**config.mk**
```make
export PLATFORM = ihp-sg13g2
export DESIGN_NAME = pc_sequencer_flat
export DESIGN_NICKNAME = d
export VERILOG_FILES = /design/src/rtl/pc_sequencer_pkg.sv /design/src/rtl/pc_sequencer_if.sv /design/src/rtl/pc_target_calc.sv /design/src/rtl/pc_sequencer.sv /design/src/flat_wrapper.sv
export SDC_FILE = /design/constraint.sdc
export NUM_CORES = 1
export LEC_CHECK = 0
export ABC_AREA = 1
export BUFFER_PORTS_ARGS = -buffer_cell sg13g2_buf_2
export CELL_PAD_IN_SITES_DETAIL_PLACEMENT = 2
export CELL_PAD_IN_SITES_GLOBAL_PLACEMENT = 2
export CORE_ASPECT_RATIO = 0.7
export CORE_MARGIN = 20
export CORE_UTILIZATION = 35
export DETAILED_ROUTE_END_ITERATION = 10
export PLACE_DENSITY_LB_ADDON = 0.1
export SLEW_MARGIN = 15
export SYNTH_ARGS = -nofsm -noshare
export SYNTH_HDL_FRONTEND = slang
export SYNTH_SLANG_ARGS = --single-unit
```
**constraint.sdc**
```tcl
create_clock -name i_clk -period 4.15 [get_ports i_clk]
set_input_delay 0.2075 -clock i_clk [delete_from_list [all_inputs] [get_ports i_clk]]
set_output_delay 0.2075 -clock i_clk [all_outputs]
set_load 0.03 [all_outputs]
```
**src/rtl/pc_sequencer_pkg.sv**
```systemverilog
// pc_sequencer_pkg: branch and FSM encodings plus the reset / exception vectors shared by the fetch sequencer.
package pc_sequencer_pkg;

    typedef enum logic [1:0] {
        BR_SEQ = 2'b00,
        BR_BEQ = 2'b01,
        BR_J   = 2'b10,
        BR_JR  = 2'b11
    } branch_t;

    typedef enum logic [1:0] {
        ST_BOOT  = 2'd0,
        ST_FETCH = 2'd1,
        ST_WAIT  = 2'd2
    } state_t;

    localparam logic [31:0] RESET_PC = 32'h0000_3000;
    localparam logic [31:0] EXC_VEC  = 32'h0000_4180;

endpackage

```
**src/rtl/pc_sequencer_if.sv**
```systemverilog
// pc_sequencer_if: hazard, ID-stage branch and instruction-memory signals around the PC sequencer.
// Exception ports exist only when PC_SEQ_EXC_EN is defined.
interface pc_sequencer_if;

    logic        i_stall;
    logic        i_redirect;
    logic [1:0]  i_branch;
    logic        i_Zero;
    logic [25:0] i_jal_addr;
    logic [31:0] i_jr_addr;
    logic [31:0] i_offset;
    logic        i_im_ready;
    logic        o_im_req;
    logic [31:0] o_PC;
    logic [31:0] o_PC4;
    logic        o_if_valid;
    logic [31:0] o_fetch_cnt;
`ifdef PC_SEQ_EXC_EN
    logic        i_exc;
    logic        i_eret;
    logic [31:0] i_epc;
    logic        o_adel;
`endif

    modport master (
        input  i_stall, i_redirect, i_branch, i_Zero, i_jal_addr, i_jr_addr, i_offset, i_im_ready,
        output o_im_req, o_PC, o_PC4, o_if_valid, o_fetch_cnt
`ifdef PC_SEQ_EXC_EN
        , input i_exc, i_eret, i_epc
        , output o_adel
`endif
    );

    modport slave (
        output i_stall, i_redirect, i_branch, i_Zero, i_jal_addr, i_jr_addr, i_offset, i_im_ready,
        input  o_im_req, o_PC, o_PC4, o_if_valid, o_fetch_cnt
`ifdef PC_SEQ_EXC_EN
        , output i_exc, i_eret, i_epc
        , input  o_adel
`endif
    );

endinterface

```
**src/rtl/pc_target_calc.sv**
```systemverilog
// pc_target_calc: combinational next-PC mux; targets are relative to the branch in ID (pc - 4).
// Without PC_SEQ_EXC_EN the jr target is forced word-aligned.
module pc_target_calc
    import pc_sequencer_pkg::*;
(
    input  logic [31:0] pc,
    input  logic        redirect,
    input  logic [1:0]  branch,
    input  logic        zero,
    input  logic [25:0] jal_addr,
    input  logic [31:0] jr_addr,
    input  logic [31:0] offset,
    output logic [31:0] next_pc,
    output logic        take
);

    logic [31:0] pc_id;
    logic [31:0] jr_tgt;
    logic [31:0] br_tgt;

`ifdef PC_SEQ_EXC_EN
    assign jr_tgt = jr_addr;
`else
    assign jr_tgt = jr_addr & ~32'd3;
`endif

    always_comb begin
        pc_id   = pc - 32'd4;
        take    = redirect && (branch == BR_J || branch == BR_JR || (branch == BR_BEQ && zero));
        br_tgt  = branch == BR_BEQ ? pc_id + 32'd4 + (offset << 2)
                : branch == BR_J   ? ((pc_id + 32'd4) & 32'hF000_0000) | {4'b0, jal_addr, 2'b00}
                : jr_tgt;
        next_pc = take ? br_tgt : pc + 32'd4;
    end

endmodule

```
**src/rtl/pc_sequencer.sv**
```systemverilog
// pc_sequencer: architectural PC register, fetch FSM, pending-redirect register and fetch counter.
// Optional exception entry/return and misaligned-jr detection are enabled by PC_SEQ_EXC_EN.
module pc_sequencer #(
    parameter logic [31:0] RESET_PC = pc_sequencer_pkg::RESET_PC
`ifdef PC_SEQ_EXC_EN
    , parameter logic [31:0] EXC_VEC = pc_sequencer_pkg::EXC_VEC
`endif
) (
    input  logic                  i_clk,
    input  logic                  i_rst_n,
    pc_sequencer_if.master        bus
);

    import pc_sequencer_pkg::*;

    state_t      state;
    state_t      state_nx;
    logic [31:0] pc;
    logic [31:0] pend;
    logic [31:0] cnt;
    logic [31:0] calc_pc;
    logic [31:0] seq_pc;
    logic [31:0] ovr_pc;
    logic        pend_v;
    logic        take;
    logic        accept;
    logic        latch;
    logic        ovr;

    pc_target_calc u_calc (
        .pc       (pc),
        .redirect (bus.i_redirect),
        .branch   (bus.i_branch),
        .zero     (bus.i_Zero),
        .jal_addr (bus.i_jal_addr),
        .jr_addr  (bus.i_jr_addr),
        .offset   (bus.i_offset),
        .next_pc  (calc_pc),
        .take     (take)
    );

    always_ff @(posedge i_clk or negedge i_rst_n) begin
        if (!i_rst_n)
            state <= ST_BOOT;
        else
            state <= state_nx;
    end

    always_comb begin
        state_nx = state == ST_BOOT ? ST_FETCH
                 : bus.i_stall     ? state
                 : bus.i_im_ready  ? ST_FETCH
                 : ST_WAIT;
    end

    always_comb begin
        bus.o_im_req = state != ST_BOOT;
    end

    // A redirect seen while memory is not ready is parked until the next accepted fetch.
    assign accept = bus.o_im_req & bus.i_im_ready & ~bus.i_stall;
    assign latch  = bus.o_im_req & ~bus.i_im_ready & ~bus.i_stall & take;
    assign seq_pc = (take || !pend_v) ? calc_pc : pend;

`ifdef PC_SEQ_EXC_EN
    logic adel_hit;
    logic adel;

    assign adel_hit = bus.o_im_req & ~bus.i_stall & take & (bus.i_branch == BR_JR) & (|calc_pc[1:0]);
    assign ovr      = bus.i_exc | bus.i_eret | adel_hit;
    assign ovr_pc   = bus.i_exc ? EXC_VEC : bus.i_eret ? bus.i_epc : EXC_VEC;

    always_ff @(posedge i_clk or negedge i_rst_n) begin
        if (!i_rst_n)
            adel <= 1'b0;
        else
            adel <= adel_hit;
    end

    assign bus.o_adel = adel;
`else
    assign ovr    = 1'b0;
    assign ovr_pc = RESET_PC;
`endif

    always_ff @(posedge i_clk or negedge i_rst_n) begin
        if (!i_rst_n) begin
            pc     <= RESET_PC;
            pend   <= '0;
            pend_v <= 1'b0;
            cnt    <= '0;
        end else begin
            if (ovr) begin
                pc     <= ovr_pc;
                pend_v <= 1'b0;
            end else if (accept) begin
                pc     <= seq_pc;
                pend_v <= 1'b0;
            end else if (latch) begin
                pend   <= calc_pc;
                pend_v <= 1'b1;
            end
            if (accept)
                cnt <= cnt + 32'd1;
        end
    end

    assign bus.o_PC        = pc;
    assign bus.o_PC4       = pc + 32'd4;
    assign bus.o_if_valid  = accept;
    assign bus.o_fetch_cnt = cnt;

endmodule

```
**src/flat_wrapper.sv**
```systemverilog
// flat-port wrapper written by rule: the top's interface ports become plain ports
module pc_sequencer_flat import pc_sequencer_pkg::*;
#(
    parameter logic [31:0] RESET_PC = pc_sequencer_pkg::RESET_PC

)
  (i_clk, i_rst_n, bus_i_stall, bus_i_redirect, bus_i_branch, bus_i_Zero, bus_i_jal_addr, bus_i_jr_addr, bus_i_offset, bus_i_im_ready, bus_o_im_req, bus_o_PC, bus_o_PC4, bus_o_if_valid, bus_o_fetch_cnt);
  pc_sequencer_if bus_i ();
  input  logic i_clk;
  input  logic i_rst_n;
  input wire logic [$bits(bus_i.i_stall)-1:0] bus_i_stall;
  input wire logic [$bits(bus_i.i_redirect)-1:0] bus_i_redirect;
  input wire logic [$bits(bus_i.i_branch)-1:0] bus_i_branch;
  input wire logic [$bits(bus_i.i_Zero)-1:0] bus_i_Zero;
  input wire logic [$bits(bus_i.i_jal_addr)-1:0] bus_i_jal_addr;
  input wire logic [$bits(bus_i.i_jr_addr)-1:0] bus_i_jr_addr;
  input wire logic [$bits(bus_i.i_offset)-1:0] bus_i_offset;
  input wire logic [$bits(bus_i.i_im_ready)-1:0] bus_i_im_ready;
  output wire logic [$bits(bus_i.o_im_req)-1:0] bus_o_im_req;
  output wire logic [$bits(bus_i.o_PC)-1:0] bus_o_PC;
  output wire logic [$bits(bus_i.o_PC4)-1:0] bus_o_PC4;
  output wire logic [$bits(bus_i.o_if_valid)-1:0] bus_o_if_valid;
  output wire logic [$bits(bus_i.o_fetch_cnt)-1:0] bus_o_fetch_cnt;
  assign bus_i.i_stall = bus_i_stall;
  assign bus_i.i_redirect = bus_i_redirect;
  assign bus_i.i_branch = bus_i_branch;
  assign bus_i.i_Zero = bus_i_Zero;
  assign bus_i.i_jal_addr = bus_i_jal_addr;
  assign bus_i.i_jr_addr = bus_i_jr_addr;
  assign bus_i.i_offset = bus_i_offset;
  assign bus_i.i_im_ready = bus_i_im_ready;
  assign bus_o_im_req = bus_i.o_im_req;
  assign bus_o_PC = bus_i.o_PC;
  assign bus_o_PC4 = bus_i.o_PC4;
  assign bus_o_if_valid = bus_i.o_if_valid;
  assign bus_o_fetch_cnt = bus_i.o_fetch_cnt;
  pc_sequencer #(.RESET_PC(RESET_PC)) u_core (.i_clk(i_clk), .i_rst_n(i_rst_n), .bus(bus_i));
endmodule
```
==> flow_summary.json, run 1 <==
{
  "ys_seq_area_share_pct": 40.53,
  "numCtsBuffers": 17,
  "slew_headroom_pct": 76.74,
  "wl_metal4_microns": 70,
  "synth_cells": 909,
  "synth-main-ff-cell": "dfrbpq_1",
  "p_seq_share_pct": 45.4,
  "power_frac_comb_pct": 31.1,
  "p_leak_nw": 1221,
  "ys_ff_latch": 99,
  "yosysUniqueCellTypes": 28,
  "ioPinCount": 196,
  "core_sq_mm": 0.03339,
  "ant_nets": 0,
  "regToRegStartpoint": "u_core.state[0]",
  "internal_power_mw": 2.567,
  "critical_path_class": "reg -> out",
  "p_per_area_mw_per_mm2": 257.8,
  "cts_tree": "built",
  "rsz0062_at_grt": "no",
  "vias": 6666,
  "top_layer": "Metal4",
  "place.gp.congestion": 0.5551,
  "grt_antenna_before_repair": 0,
  "wl_metal2_microns": 18230,
  "reg2reg_slack_ns": 0.79,
  "synth_area_leader_cell": "dfrbpq_1",
  "placed_area_sq_mm": 0.01385,
  "dieArea_sq_mm": 0.05082,
  "wl_microns": 34730,
  "min_path_type": "in -> async",
  "path_max_fanout": 7,
  "die_y_microns": 194.7,
  "crit_end": "bus_o_PC4[31]",
  "track_usage_pct": 8.985,
  "fmax_mhz": 284.3,
  "synthToLayoutAreaGrowth_pct": 22.57,
  "cp.arrival_ns": 3.31,
  "synth_common_cells": "119 x nand2_1, 111 x inv_1, 104 x a21oi_1, 99 x dfrbpq_1, 96 x o21ai_1",
  "synth_area_leaders": "dfrbpq_1 41%, a21oi_1 7.9%, o21ai_1 7.3%",
  "die_w_microns": 261.0,
  "first_pass_iters": 4,
  "cts.path.max_buffers": 2,
  "fin_crit_ns": 3.517,
  "cts_resized": 0,
  "cts_max_level": 4,
  "crit_start": "u_core.bus.o_PC[2]",
  "post-route-util_pct": 43.94,
  "cts_sinks": 99,
  "cts_setup_buffers": 0,
  "clk_pin_slew_worst_paths_ns": 0.03,
  "tightest_slew_ns": 0.5832,
  "r2r-end": "u_core.bus.o_fetch_cnt[31]",
  "grt_pass1_vias": 7688,
  "n_antenna_cell": 0,
  "slew_violations": 0,
  "fillers": 2286,
  "synth_warnings": 1,
  "grt-ovfl-total": 0,
  "skew_ns": 0.005857,
  "max_cap_violations": 0,
  "synth_top_cell_area_share_pct": 40.53,
  "worstPathRequired_ns": 3.94,
  "fanout_violations": 1,
  "finalCritPeriodShare_pct": 84.74,
  "outcome": "complete, but fails checks",
  "r2r_cells": 27,
  "drc": 0,
  "yosysMostFrequentCell": "nand2_1",
  "violations": "max-fanout violations",
  "design_area_sq_mm": 0.01467,
  "clkLatencyLatePin_ns": 0.30,
  "io_buffers": 191,
  "endpoint_kind": "output pin",
  "hold_buffers": 0,
  "n_tap_cell": 0,
  "synth_nets": 1007,
  "clk_root_buffer_cell": "buf_8",
  "start_util_pct": 35.85,
  "syn_area_per_cell_sq_um": 13.17,
  "rows": 40,
  "grt_max_degree": 17,
  "startpoint_type": "flop",
  "p_clk_share_pct": 23.5,
  "syn_area_sq_mm": 0.01197,
  "metal3_length_microns": 16430,
  "drive_gt1_share_pct": 21.16,
  "drt_iter0_markers": 224,
  "grt_pass1_wl_microns": 53500,
  "hpwl_microns": 29130,
  "wire_per_inst_microns": 30.12,
  "viasPerCell": 5.781,
  "fin_nets": 1240,
  "ir_worst_vdd_uv": 8123,
  "fin_tns_setup_ns": 0,
  "p_sw_share_pct": 32.07,
  "power_mw": 3.781,
  "hold_viol_final": 0,
  "switching_power_mw": 1.213,
  "setup_violations": 0
}
[logic make-up (layout without fill, tap and decap cells)]
family | Yosys count | in the layout | share of synthesized area [%]
simple gates | 363 | 363 | 25.74
compound gates | 230 | 230 | 18.00
buf+inv | 153 | 397 | 7.748
flops | 99 | 99 | 40.53
xor+xnor | 57 | 57 | 6.914
mux | 7 | 7 | 1.061
[worst min path at each step]
stage	start	end	slack (ns)
2_1_floorplan	u_core.pend[15]	u_core.pend[15]	0.27
3_3_place_gp	u_core.bus.o_fetch_cnt[15]	u_core.bus.o_fetch_cnt[15]	0.28
3_5_place_dp	u_core.bus.o_fetch_cnt[20]	u_core.bus.o_fetch_cnt[20]	0.29
4_1_cts	i_rst_n	u_core.bus.o_fetch_cnt[24]	0.09
5_1_grt	i_rst_n	u_core.bus.o_fetch_cnt[24]	0.08
6_report	i_rst_n	u_core.bus.o_fetch_cnt[24]	0.11
[critical path, stage by stage, from the launching register on]
cell	delay (ns)
dfrbpq_1	0.27
nand2_2	0.12
nor3_2	0.16
nand2_2	0.12
nor3_2	0.14
nand2_2	0.10
nor3_2	0.14
inv_1	0.09
nor3_2	0.13
nand2_2	0.10
nor2_2	0.09
nand2_2	0.10
nor3_2	0.15
nand4_1	0.28
nor4_2	0.26
nand3_1	0.18
nor2_1	0.12
nand4_1	0.15
xor2_1	0.14
inv_1	0.05
buf_2	0.12
[registers in the layout (all words and copies together) (netlist names)]
register,cells
u_core.bus.o_PC,32
u_core.bus.o_fetch_cnt,32
u_core.pend,32
u_core.state,2
u_core.pend_v,1
[layer usage]
metal   vias up  global-route usage [%]
Metal5        -                       0
Metal4        0                       0
Metal3       17                   15.40
Metal2     3103                   21.10
Metal1     3546                       -
[placed cells by master, fill, tap and decap left out, types with 7 or more instances in the layout]
| cell type | synthesis | final |
|---|---|---|
| xor2_1 | 16 | 16 |
| nand2_1 | 119 | 119 |
| nand3_1 | 62 | 62 |
| o21ai_1 | 96 | 96 |
| a21oi_1 | 104 | 104 |
| a22oi_1 | 25 | 25 |
| nand2b_1 | 21 | 21 |
| nor2b_1 | 9 | 9 |
| inv_1 | 111 | 124 |
| buf_1 | 36 | 61 |
| nand2_2 | 11 | 11 |
| dfrbpq_1 | 99 | 99 |
| nand3b_1 | 11 | 11 |
| xnor2_1 | 41 | 41 |
| and2_1 | 7 | 7 |
| mux2_1 | 7 | 7 |
| nor3_2 | 8 | 8 |
| nor2_1 | 92 | 92 |
| buf_16 | 0 | 16 |
| buf_2 | 1 | 191 |
[per-stage QoR]
stage / setup slack, ns / instances / hold slack [ns]
after detailed placement: 0.6992 / 1123 / 0.2877
after CTS: 0.5688 / 1153 / 0.08868
after floorplan: 1.296 / 909 / 0.2696
final: 0.6331 / 1153 / 0.1142
after global routing: 0.2113 / 1153 / 0.08185
after global placement: 0.9414 / 1123 / 0.2807
[power groups by stage]
| stage | clock network [mW] | logic [mW] | registers (mW) |
|---|---|---|---|
| after detailed placement | 0 | 1.18 | 1.73 |
| after CTS | 0.903 | 1.19 | 1.72 |
| final | 0.887 | 1.18 | 1.72 |
| after global placement | 0 | 1.15 | 1.72 |
| after floorplan | 0 | 0.669 | 1.79 |
| after global routing | 0.941 | 1.31 | 1.74 |
[cell type report]
type,instances,area [sq um],share of cell area [%]
inverters,115,633.2,4.317
multi-input cells,657,6191,42.20
clock buffers,17,749.3,5.108
flip-flops and latches,99,4850,33.06
clock inverters,13,70.76,0.4824
repair buffers,252,2175,14.83
No activity file was read; power rests on OpenSTA's default activity.
==> inputs of run 2 (changes only) <==
--- a/config.mk
+++ b/config.mk
@@ -11,7 +11,7 @@
 export CELL_PAD_IN_SITES_GLOBAL_PLACEMENT = 2
 export CORE_ASPECT_RATIO = 0.7
 export CORE_MARGIN = 20
-export CORE_UTILIZATION = 35
+export CORE_UTILIZATION = 33
 export DETAILED_ROUTE_END_ITERATION = 10
 export PLACE_DENSITY_LB_ADDON = 0.1
 export SLEW_MARGIN = 15
==> constraint.sdc (replaced) <==
create_clock -name i_clk -period 3.4 [get_ports i_clk]
set_input_delay 0.17 -clock i_clk [delete_from_list [all_inputs] [get_ports i_clk]]
set_output_delay 0.17 -clock i_clk [all_outputs]
set_load 0.03 [all_outputs]
==> flow_summary.json, run 2 (synthesized netlist as in run 1, its figures left out) <==
{
  "ant_nets": 0,
  "slew_violations": 0,
  "cts.path.max_buffers": 2,
  "drc": 0,
  "critPathSlowestCell": "dfrbpq_2",
  "dieArea_sq_mm": 0.05334,
  "cts_tree": "built",
  "skew_ns": 0.006616,
  "p_per_area_mw_per_mm2": 310.2,
  "fin_nets": 1278,
  "path_max_fanout": 6,
  "p_leak_nw": 1307,
  "finalCritPeriodShare_pct": 93.71,
  "grt_max_degree": 17,
  "crit_start": "u_core.bus.o_PC[3]",
  "cp.buffers_inverters": 3,
  "place.gp.congestion": 0.5661,
  "die_y_microns": 199.3,
  "violations": "max-fanout violations",
  "grt_pass1_wl_microns": 54240,
  "min_from": "bus_i_stall",
  "min_path_type": "in -> reg",
  "fanout_violations": 1,
  "clkLatencyLatePin_ns": 0.30,
  "io_buffers": 191,
  "crit_chain": "nand2_2 > nor3_2 > nand2_2 > nor3_2 > nand2_2 > nor3_2 > inv_2 > nor3_2 > nand2_2 > nor2_2 > nand2_2 > nor3_2 > nand2_2 > nor2_2 > nand2_2 > nor3_2 > nand3_1 > nor2_2 > nand3_1 > buf_1 > xnor2_1 > buf_4",
  "final_common_cell": "buf_2",
  "endpoint_kind": "output pin",
  "grt_antenna_before_repair": 0,
  "cts_sinks": 99,
  "wl_microns": 36240,
  "rows": 41,
  "synthToLayoutAreaGrowth_pct": 25.58,
  "critical_path_class": "reg -> out",
  "hold_viol_final": 0,
  "n_antenna_cell": 0,
  "power_mw": 4.662,
  "cts_max_level": 4,
  "rsz0062_at_grt": "yes",
  "first_pass_iters": 5,
  "ir_worst_vdd_uv": 4106,
  "crit_family": "simple AND/OR/NAND/NOR gates",
  "cp.arrival_ns": 3.02,
  "ioPinCount": 196,
  "max_cap_violations": 0,
  "worstPathRequired_ns": 3.23,
  "clk_pin_slew_worst_paths_ns": 0.03,
  "setup_violations": 0,
  "core_sq_mm": 0.03519,
  "numCtsBuffers": 17,
  "start_util_pct": 34.01,
  "slew_headroom_pct": 78.05,
  "grt_pass1_vias": 7563,
  "fmax_mhz": 313.9,
  "clk_root_buffer_cell": "buf_8",
  "track_usage_pct": 8.822,
  "drt_iter0_markers": 206,
  "regToRegStartpoint": "u_core.bus.o_fetch_cnt[0]",
  "fin_ws_ns": 0.2140,
  "tightest_slew_ns": 0.5504,
  "crit_top_cell": "nand2_2",
  "grt-ovfl-total": 0,
  "viasPerCell": 5.753,
  "n_tap_cell": 0,
  "outcome": "complete, but fails checks",
  "fin_tns_setup_ns": 0,
  "drive_gt1_share_pct": 22.00,
  "die_w_microns": 267.6,
  "pre_cts_slack_ns": 0.1485,
  "slowest_delay_ns": 0.22,
  "hpwl_microns": 29930,
  "vias": 6852,
  "startpoint_type": "flop",
  "wire_per_inst_microns": 30.43,
  "layout_common_cells": "189 x buf_2, 120 x inv_1, 114 x nand2_1",
  "hold_buffers": 0,
  "fillers": 2446,
  "fin_crit_ns": 3.186
}
-- run 2: path summary, 6_finish.rpt --
| kind | end | slack (ns) | depth (start not counted) |
|---|---|---|---|
| min reg2reg | u_core.bus.o_fetch_cnt[31] | 0.28 | 1 |
| max reg2reg | u_core.bus.o_fetch_cnt[31] | 0.33 | 28 |
| max | bus_o_PC4[29] | 0.21 | 22 |
| min in group asynchronous | u_core.bus.o_fetch_cnt[27] | 0.10 | 1 |
| min | u_core.state[1] | 0.08 | 3 |
| max in group asynchronous | u_core.bus.o_fetch_cnt[12] | 2.32 | 5 |
-- run 2: through the flow --
step | instances | cell area (sq um) | util [%] | hold WS [ns]
after floorplan | 909 | 11970 | - | 0.2670
after global placement | 1127 | 13880 | 39.44 | 0.2722
after detailed placement | 1127 | 13880 | 39.44 | 0.2753
after CTS | 1159 | 14720 | 41.84 | 0.06019
after global routing | 1191 | 15030 | 42.71 | 0.07776
final | 1191 | 15030 | 42.71 | 0.08164
-- run 2: timing repair --
| item | 4_1_cts | 5_1_grt |
|---|---|---|
| setup endpoints to repair | 2 | 17 |
| pin swaps | 1 | 18 |
| setup buffers | 2 | 32 |
| gates cloned | 0 | 0 |
| resized for setup | 1 | 20 |
-- run 2: layer usage --
layer	vias to the layer above	routed length (microns)	GRT usage [%]
Metal5	-	0	0
Metal4	0	104	0
Metal3	34	17000	15.12
Metal1	3618	-	-
Metal2	3200	19140	20.78
-- run 2: worst reg2reg max path: cells and delay by family (launching register included) --
kind | cells | stage delay (ns)
xor+xnor | 1 | 0.11
simple gates | 23 | 2.44
buf+inv | 4 | 0.18
flops | 1 | 0.22
-- run 2: layout make-up --
class / instances / area (sq um) / share of cell area, %
Clock buffer: 17 / 749.3 / 4.986
Inverter: 115 / 640.5 / 4.262
Clock inverter: 13 / 70.76 / 0.4708
Timing Repair Buffer: 290 / 2478 / 16.49
Sequential cell: 99 / 4855 / 32.31
Multi-Input combinational cell: 657 / 6234 / 41.48
-- run 2: report_power, final --
group | internal [mW] | switching (mW)
Sequential | 1.93 | 0.172
Clock | 0.716 | 0.378
Combinational | 0.517 | 0.951
